--- config.mk ---
export PLATFORM = ihp-sg13g2
export DESIGN_NAME = load_port_arbiter
export DESIGN_NICKNAME = d
export VERILOG_FILES = /design/src/rtl/load_port_arbiter.sv
export SDC_FILE = /design/constraint.sdc
export NUM_CORES = 1
export LEC_CHECK = 0
export ABC_AREA = 1
export BUFFER_PORTS_ARGS = -buffer_cell sg13g2_buf_2
export CORE_MARGIN = 22
export CORE_UTILIZATION = 50
export DETAILED_ROUTE_END_ITERATION = 10
export GPL_TIMING_DRIVEN = 0
export HOLD_SLACK_MARGIN = 0.06
export PLACE_DENSITY = 0.82
export SKIP_LAST_GASP = 1
export SLEW_MARGIN = 20
export SYNTH_ARGS = -nofsm -noshare
export SYNTH_HDL_FRONTEND = slang
export SYNTH_SLANG_ARGS = --single-unit
--- constraint.sdc ---
create_clock -name clock -period 0.86 [get_ports clock]
set_input_delay 0.129 -clock clock [delete_from_list [all_inputs] [get_ports clock]]
set_output_delay 0.129 -clock clock [all_outputs]
set_load 0.005 [all_outputs]
--- src/rtl/load_port_arbiter.sv ---
// load_port_arbiter
// Shares one synchronous-read memory (1-cycle read latency) between two load
// ports. Address requests are arbitrated round-robin; each port keeps at most
// one read in flight and owns a 1-entry response buffer, so either consumer
// can back-pressure without stalling the other port.
//
// Build option: define ARB_FIXED_PRIO_EN to resolve ties always in favour of
// port 0 (port 1 may starve). Default build is round-robin.
module load_port_arbiter #(
    parameter int unsigned ADDR_W = 4,
    parameter int unsigned DATA_W = 32
) (
    input  logic              clock,
    input  logic              reset,
    input  logic [ADDR_W-1:0] req0_addr,
    input  logic              req0_addr_valid,
    output logic              req0_addr_ready,
    output logic [DATA_W-1:0] rsp0_data,
    output logic              rsp0_data_valid,
    input  logic              rsp0_data_ready,
    input  logic [ADDR_W-1:0] req1_addr,
    input  logic              req1_addr_valid,
    output logic              req1_addr_ready,
    output logic [DATA_W-1:0] rsp1_data,
    output logic              rsp1_data_valid,
    input  logic              rsp1_data_ready,
    output logic [ADDR_W-1:0] mem_addr,
    output logic              mem_en,
    input  logic [DATA_W-1:0] mem_rdata,
    output logic              busy
);

    logic              inflight0;
    logic              inflight1;
    logic              rbuf_valid0;
    logic              rbuf_valid1;
    logic [DATA_W-1:0] rbuf0;
    logic [DATA_W-1:0] rbuf1;
    logic              elig0;
    logic              elig1;
    logic              grant0;
    logic              grant1;
`ifndef ARB_FIXED_PRIO_EN
    logic              last_grant;
`endif

    // Eligibility and single-winner grant; reset held low suppresses all grants.
    always_comb begin
        elig0  = reset & req0_addr_valid & ~inflight0 & (~rbuf_valid0 | rsp0_data_ready);
        elig1  = reset & req1_addr_valid & ~inflight1 & (~rbuf_valid1 | rsp1_data_ready);
        grant0 = elig0;
        grant1 = elig1;
        if (elig0 && elig1) begin
`ifdef ARB_FIXED_PRIO_EN
            grant1 = 1'b0;
`else
            // last_grant==1 means port 1 won most recently, so port 0 goes now
            grant0 = last_grant;
            grant1 = ~last_grant;
`endif
        end
    end

    assign req0_addr_ready = grant0;
    assign req1_addr_ready = grant1;
    assign mem_en          = grant0 | grant1;
    assign mem_addr        = grant0 ? req0_addr : (grant1 ? req1_addr : '0);
    assign rsp0_data       = rbuf0;
    assign rsp0_data_valid = rbuf_valid0;
    assign rsp1_data       = rbuf1;
    assign rsp1_data_valid = rbuf_valid1;
    assign busy            = inflight0 | inflight1 | rbuf_valid0 | rbuf_valid1;

    // Port 0 in-flight flag and response buffer.
    // A read is in flight exactly the cycle after its grant, so the flag is
    // just the registered grant; capture wins over a same-cycle drain.
    always_ff @(posedge clock) begin
        if (!reset) begin
            inflight0   <= 1'b0;
            rbuf_valid0 <= 1'b0;
            rbuf0       <= '0;
        end else begin
            inflight0 <= grant0;
            if (inflight0) begin
                rbuf0       <= mem_rdata;
                rbuf_valid0 <= 1'b1;
            end else if (rsp0_data_ready) begin
                rbuf_valid0 <= 1'b0;
            end
        end
    end

    // Port 1 in-flight flag and response buffer (same scheme as port 0).
    always_ff @(posedge clock) begin
        if (!reset) begin
            inflight1   <= 1'b0;
            rbuf_valid1 <= 1'b0;
            rbuf1       <= '0;
        end else begin
            inflight1 <= grant1;
            if (inflight1) begin
                rbuf1       <= mem_rdata;
                rbuf_valid1 <= 1'b1;
            end else if (rsp1_data_ready) begin
                rbuf_valid1 <= 1'b0;
            end
        end
    end

`ifndef ARB_FIXED_PRIO_EN
    // Round-robin history: remembers which port won the most recent grant.
    always_ff @(posedge clock) begin
        if (!reset) begin
            last_grant <= 1'b1;
        end else if (grant0) begin
            last_grant <= 1'b0;
        end else if (grant1) begin
            last_grant <= 1'b1;
        end
    end
`endif

endmodule

* Yosys cells after proc, flatten, opt, wreduce, memory -nomap -nowiden
Index checks and enable logic that the tools add are counted.
Cells by class: mux-type cells 10, bitwise logic cells 17, reductions and logical operators 4
Operators with widths (count):
- $mux W1 | 8
- $mux W4 | 2
- $and A1 B1 Y1 | 6
- $or A1 B1 Y1 | 6
- $reduce_bool A2 Y1 | 3
- $not A1 Y1 | 5
- $logic_and A1 B1 Y1 | 1
Storage, ports and cells: register bits 69, input bits 46, word-level logic and storage cells 38

* Longest topological paths before layout
Gate-level depths: netlist (run 1).
word-level depth 7, gate-level depth with buffers 6

* Worst setup path after synthesis (run 1)
Ideal clock, no wire load.
kind register to output, from register rbuf_valid1, in the netlist rsp1_data_valid, to output port mem_addr[0], data arrival time 0.577 ns, required time 0.731 ns, setup slack 0.154 ns, stages on the path, launching flop included 5, buffers on the path 0, cell sequence dfrbpq_1 a21oi_2 nand3_1 nand3_1 nand2_1
On the way: cells in the longest elaborated chain, start to end 7, elaborated cells on any way between the ends 8
RTL lines:
- from (decl) | line 36 | logic rbuf_valid1;
- from (signal assigned) | line 97 | rbuf_valid1 <= 1'b0;
- from (signal assigned) | line 103 | rbuf_valid1 <= 1'b1;
- from (signal assigned) | line 105 | rbuf_valid1 <= 1'b0;
- $not A1 Y1 (*) | line 50 | elig1 = reset & req1_addr_valid & ~inflight1 & (~rbuf_valid1 | rsp1_data_ready);
- $or A1 B1 Y1 (*) | line 50
- $and A1 B1 Y1 (*) | line 50
- $logic_and A1 B1 Y1 | line 53 | if (elig0 && elig1) begin
- $mux W1 | line 53
- $mux W4 | line 67 | assign mem_addr = grant0 ? req0_addr : (grant1 ? req1_addr : '0);
- $mux W4 (*) | line 67
- to (decl) | line 27 | output logic [ADDR_W-1:0] mem_addr,
Every way passes the cells marked *; elsewhere a longest branch is shown, timed or not.

* Worst setup path after layout (run 1)
from register inflight1, to output port busy
On the way: cells in the longest elaborated chain, start to end 3
RTL lines:
- from (decl) | line 34 | logic inflight1;
- from (signal assigned) | line 100 | inflight1 <= grant1;
- $or A1 B1 Y1 (3 in series) | line 72 | assign busy = inflight0 | inflight1 | rbuf_valid0 | rbuf_valid1;
- to (decl) | line 30 | output logic busy
Every way passes these cells.

==> results.md, run 1 <==
* Cell count after synthesis at 292
* Pwr Total at ~8 mW
* IO Count at between 100 and 150
* Cts hold-fix bufs at 36
* DR WL Metal4 at 575 µm
* Register area share after synthesis at 0.644
* Clock skew at 0.00260 ns
* Clock buffer depth at 2
* Slew headroom at 0.914
* Area leader, netlist: dfrbpq_1
* Run status: finished, violations left
* Util after Layout at 0.855
* Post-route ant nets at 0
* Worst-skew pair later-pin latency at roughly 0.33 ns
* Max-fanout violation count at 1
* WL Metal2 at about 8.5 mm
* Failing checks: max-fanout violations, negative setup slack
* Total GRT Usage at 0.0939
* Number of global-route vias before repair at a little over 3k
* Num tapcells at 0
* Hold violation count in the final report at 0
* Grt ovf at 0
* Core Footprint at around 10000 µm²
* P_sw at 1.44 mW
* Min Tclk post-route at 1.17 ns
* DR WL Metal3 at between 6 and 7 mm
* Worst setup EP type: primary output
* # rows at 26
* Post-Syn Area at around 5200 µm²
* Drt drc at 0
* Routed via count at 3007
* Largest net degree at the start of global routing at 17
* DIE HEIGHT at 146 µm
* Total die area at 21400 µm²
* Final worst-path cycle share at 1.37
* Synthesized flop and latch total at 69
* Fill cell count at between 300 and 400
* MaxCap Viol Count at 0
* Initial core utilization at 0.522
* Clk slew on worst S/H paths at 0.03 ns
* First-pass GRT wire length at roughly 22 mm
* Min-delay worst type: in2reg
* Layout area overhead at 63.7%
* DIE WIDTH at between 100 and 150 µm
* Yosys top cell area share at 0.644
* Register Area at between 3000 and 4000 µm²
* Internal at around 6.6 mW
* Mean Syn Cell Area at 18.0 µm²
* 1st-iter DRT viols at between 200 and 250
* Ys Warns at 1
* H-tree depth at 4
* Share of cells above drive strength 1 at 0.336
* DP Wirelength at approximately 11 mm
* Sequential share of power at 0.587
* Routed len/inst at approximately 27 µm
* Initial antenna violation count at 0
* Clock root buffer: buf_4
* Pins Over Slew Limit at 0
* CP arrival at about 1.1 ns
* Yosys cell types at 17
* Clock network power share at 0.291
* P_leak at around 180 nW
* Fmax at around 850 MHz
* Final WL at 15.3 mm
* Via-to-Cell Ratio at approximately 5.2
* Fin nets at between 600 and 700
* First drt pass iteration count at 4
* Final setup fails at 17
* Clk sinks at a little under 70
* Dominant cells by area after synthesis: dfrbpq_1 (64%), a21oi_1 (12%), o21ai_1 (11%), inv_1 (4.3%), buf_2 (2.8%)
* Multi-input logic area at about 1500 µm²
* Setup slack after layout at -0.314 ns
* I/O Buffers at roughly 120
* RSZ-0062 raised after global routing: true
* IR Drop Worst-Case VDD at 8230 µV
* Gp weighted congestion at between 0.5 and 0.6
* Critical path data required time at 0.73 ns
* Startpoint Class: flip-flop
* Critical Path Fanout Max at 8
* CTS Buf Count at 17
* Critical path class: reg2out
* Antenna cells at 0
* Comb power frac at 0.121
* Pwr per Cell Area at between 900 and 1000 nW/µm²
* CTS tree: done
* Actual slew at the worst max-slew pin at 0.216 ns
* Net Sw Frac at 0.179
stage by stage:
step | instances | area, µm² | hold WS (ns) | TNS [ns] | setup WS (ns)
finish | 574 | 8590 | 0.0625 | -2.43 | -0.314
global route | 574 | 8590 | 0.0571 | -3.62 | -0.392
CTS | 577 | 8250 | 0.0724 | -2.63 | -0.287
detailed placement | 501 | 6980 | 0.313 | -14.30 | -0.324
global placement | 479 | 6820 | 0.307 | -0.0287 | -0.00860
floorplan | 360 | 5740 | 0.232 | 0 | 0.154
critical path: stages, from the launching register on:
cell and delay (ns):
dfrbpq_2 0.18, buf_2 0.08, buf_8 0.08, buf_8 0.09, or4_1 0.20, buf_2 0.08
power by group through the flow:
stage | clock network, mW | registers [mW] | logic (mW)
detailed placement | 0 | 4.75 | 0.682
finish | 2.34 | 4.72 | 0.976
global placement | 0 | 4.74 | 0.635
global route | 2.49 | 4.73 | 1.06
floorplan | 0 | 4.74 | 0.286
CTS | 2.35 | 4.71 | 0.847
state kept, by name, indices dropped and copies added (netlist names):
signal,count
rsp1_data_valid,1
rsp0_data_valid,1
rsp0_data,32
last_grant,1
inflight1,1
inflight0,1
rsp1_data,32
logic make-up (layout without fill, tap and decap cells):
group / count (synthesis) / count (layout) / synth area share
buffers and inverters: 63 / 277 / 0.0785
AO/OA/AOI/OAI: 133 / 133 / 0.231
other: 1 / 69 / 0.00138
AND/OR/NAND/NOR: 26 / 26 / 0.0446
flip-flops: 69 / 69 / 0.644
cells in the final DEF (no fill, tap or decap), types with 9 or more instances in the layout:
| cell type | Yosys | final |
|---|---|---|
| a21oi_1 | 67 | 63 |
| o21ai_1 | 65 | 65 |
| nand3_1 | 9 | 9 |
| tiehi | 1 | 69 |
| dlygate4sd3_1 | 0 | 34 |
| inv_1 | 41 | 50 |
| dfrbpq_1 | 69 | 65 |
| buf_2 | 16 | 136 |
| buf_1 | 5 | 12 |
| buf_8 | 0 | 32 |
layout make-up:
cell class                 instances  area share
sequential                        69       0.394
timing repair buffer             187       0.260
multi-input combinational        159       0.171
tie                               69      0.0583
clock buffer                      17      0.0456
buffer                            20      0.0357
inverter                          42      0.0277
clock inverter                    11     0.00697
routing by layer:
layer	track usage	vias up	share of wire
Metal2	0.243	1387	0.56
Metal4	0.00303	0	0.038
Metal3	0.143	84	0.41
Metal1	-	1536	-
Metal5	0	-	0
worst paths after layout:
kind	from	to	slack, ns	depth (start not counted)
max	inflight1	busy	-0.31	5
max reg2reg	inflight1	rsp1_data[26]	-0.09	7
min	req1_addr_valid	inflight1	0.06	5
min reg2reg	inflight0	rsp0_data_valid	0.32	2
synth_stat cells (all sizes together):
library cell and n:
a21oi 68, and2 2, buf 21, dfrbpq 69, inv 42, nand2 9, nand3 9, nand4 1
nor2 4, o21ai 65, or4 1, tiehi 1
timing repair:
action	in CTS	in global routing
setup endpoints to repair	59	57
gates cloned	0	0
pin swaps	5	25
gates resized for setup	36	43
endpoints found under the hold margin	66	1
setup buffers	12	6
Power figures use the tool's default switching activity.
==> inputs of run 2 (changes only) <==
--- a/config.mk
+++ b/config.mk
@@ -13,7 +13,6 @@
 export GPL_TIMING_DRIVEN = 0
 export HOLD_SLACK_MARGIN = 0.06
 export PLACE_DENSITY = 0.82
-export SKIP_LAST_GASP = 1
 export SLEW_MARGIN = 20
 export SYNTH_ARGS = -nofsm -noshare
 export SYNTH_HDL_FRONTEND = slang
==> run 2 against run 1 <==
The run still ends with max-fanout violations, negative setup slack unresolved. Final area increased by 0.25%. Critical endpoint unchanged. Count of clock-buffer cells in the layout unchanged. Critical path depth unchanged. Sequential power about the same. First-iteration DRC count decreased by 3.3%.
==> results.md, run 2 (same netlist as run 1, synthesis figures left out) <==
* Largest net degree at the start of global routing at 17 (unchanged)
* Clock buffer depth at 2 (unchanged)
* Core Footprint at 10000 µm² (unchanged)
* Util after Layout at 0.857 (+0.00217)
* MaxCap Viol Count at 0 (unchanged)
* Drt drc at 0 (unchanged)
* DP Wirelength at 10.8 mm (unchanged)
* Clk slew on worst S/H paths at 0.03 ns (about the same)
* CTS tree: done
* Routed via count at 2976 (-1.0%)
* Pins Over Slew Limit at 0 (unchanged)
* IR Drop Worst-Case VDD at 10400 µV (+26%)
* Startpoint Class: flip-flop
* Num tapcells at 0 (unchanged)
* I/O Buffers at 119 (unchanged)
* Clock skew at 0.00467 ns (+0.00206 ns)
* WL Metal2 at 8.48 mm (-0.43%)
* Setup slack after layout at -0.323 ns (-0.00861 ns)
* Worst setup EP type: primary output
* Final setup TNS at -2.44 ns (-0.0155 ns)
* Fmax at 845 MHz (-0.73%)
* DIE WIDTH at 146 µm (unchanged)
* Critical Path Fanout Max at 8 (unchanged)
* Layout area overhead at 64.1%
* Critical path class: reg2out
* First-pass GRT wire length at 22.1 mm (unchanged)
* Max-fanout violation count at 1 (unchanged)
* Clk sinks at 69 (unchanged)
* Hold violation count in the final report at 0 (unchanged)
* P_leak at 175 nW (-0.69%)
* Most common cell after layout, fill and taps aside: buf_2
* 1st-iter DRT viols at 236 (-3.3%)
* Routed len/inst at 26.5 µm (-0.55%)
* Run status: finished, violations left
* Post-route ant nets at 0 (unchanged)
* Final setup fails at 15 (-2)
* Slew headroom at 0.914 (about the same)
* Antenna cells at 0 (unchanged)
* DP Area at 6980 µm² (unchanged)
* Finished Cell Area at 8610 µm² (+0.25%)
* Cts hold-fix bufs at 36 (unchanged)
* DIE HEIGHT at 146 µm (unchanged)
* Number of global-route vias before repair at 3077 (unchanged)
* Min-delay worst type: in2reg
* Worst R2R Setup Slack at -0.10 ns (about the same)
* IO Count at 120 (unchanged)
* CTS Buf Count at 17 (unchanged)
* Share of cells above drive strength 1 at 0.336 (unchanged)
* H-tree depth at 4 (unchanged)
* Grt ovf at 0 (unchanged)
* Initial antenna violation count at 0 (unchanged)
* RSZ-0062 raised after global routing: true
* First drt pass iteration count at 4 (unchanged)
* DR WL Metal4 at 466 µm (-19%)
* Worst-skew pair later-pin latency at 0.33 ns (about the same)
* Critical path data required time at 0.73 ns (about the same)
* Fill cell count at 350 (+1.2%)
* Fin nets at 611 (unchanged)
* Actual slew at the worst max-slew pin at 0.216 ns (-0.0000889 ns)
* Total die area at 21400 µm² (unchanged)
* Commonest cells after routing, fill and taps aside: buf_2 (136), tiehi (69), o21ai_1 (65), dfrbpq_1 (65), a21oi_1 (63)
* CP arrival at 1.05 ns (about the same)
* Total GRT Usage at 0.0939 (unchanged)
* # rows at 26 (unchanged)
* Clock root buffer: buf_4
* DR WL Metal3 at 6.25 mm (+1.0%)
* Pwr per Cell Area at 934 nW/µm² (-0.16%)
* Final WL at 15.2 mm (-0.55%)
* Final worst-path cycle share at 1.38 (+0.0100)
* Gp weighted congestion at 0.583 (unchanged)
* Min Tclk post-route at 1.18 ns (+0.00861 ns)
* Failing checks: max-fanout violations, negative setup slack
* Via-to-Cell Ratio at 5.18 (-1.0%)
* Initial core utilization at 0.522 (unchanged)
## run 2: changes by cell type in the layout (fill, tap and decap cells not counted)
cell	change
buf_16	+1
buf_8	-1
## run 2: report_power, final
part / internal (mW) / switching, mW
registers: 4.63 / 0.0885
logic: 0.530 / 0.451
clock network: 1.44 / 0.904
## run 2: area by class of cell
| cell class | count | area [µm²] | area share |
|---|---|---|---|
| multi-input cells | 159 | 1470 | 0.171 |
| tie cells | 69 | 501 | 0.0582 |
| repair buffers | 187 | 2230 | 0.259 |
| inverters | 42 | 238 | 0.0276 |
| plain buffers | 20 | 328 | 0.0381 |
| clock buffers | 17 | 392 | 0.0455 |
| flip-flops and latches | 69 | 3390 | 0.393 |
| clock inverters | 11 | 59.9 | 0.00695 |
## run 2: timing repair
| item | 4_1_cts | 5_1_grt |
|---|---|---|
| hold endpoints to repair | 66 | 1 |
| resized for setup | 36 | 44 |
| setup endpoints to repair | 59 | 57 |
| pin swaps | 5 | 25 |
| setup buffers | 12 | 6 |
## run 2: path summary, 6_finish.rpt
path,from,to,cells past startpoint
min reg2reg,rsp1_data[7],rsp1_data[7],2
max reg2reg,inflight1,rsp1_data[26],7
min,req1_addr_valid,inflight1,5
max,inflight1,busy,5
## run 2: through the flow
stage | worst slack [ns] | power (mW) | hold WS (ns) | std cells
6_report | -0.323 | 8.04 | 0.0592 | 574
4_1_cts | -0.287 | 7.91 | 0.0724 | 577
3_5_place_dp | -0.324 | 5.43 | 0.313 | 501
5_1_grt | -0.394 | 8.28 | 0.0556 | 574
3_3_place_gp | -0.00860 | 5.37 | 0.307 | 479
2_1_floorplan | 0.154 | 5.03 | 0.232 | 360
## run 2: worst max-delay path: stages (launching register included)
cell and delay (ns):
dfrbpq_2 0.18, buf_2 0.08, buf_8 0.08, buf_8 0.09, or4_1 0.20, buf_2 0.08
## run 2: layer usage
metal | track usage | part of all wire | vias up
Metal2 | 0.243 | 0.56 | 1366
Metal1 | - | - | 1536
Metal4 | 0.00303 | 0.031 | 0
Metal5 | 0 | 0 | -
Metal3 | 0.143 | 0.41 | 74
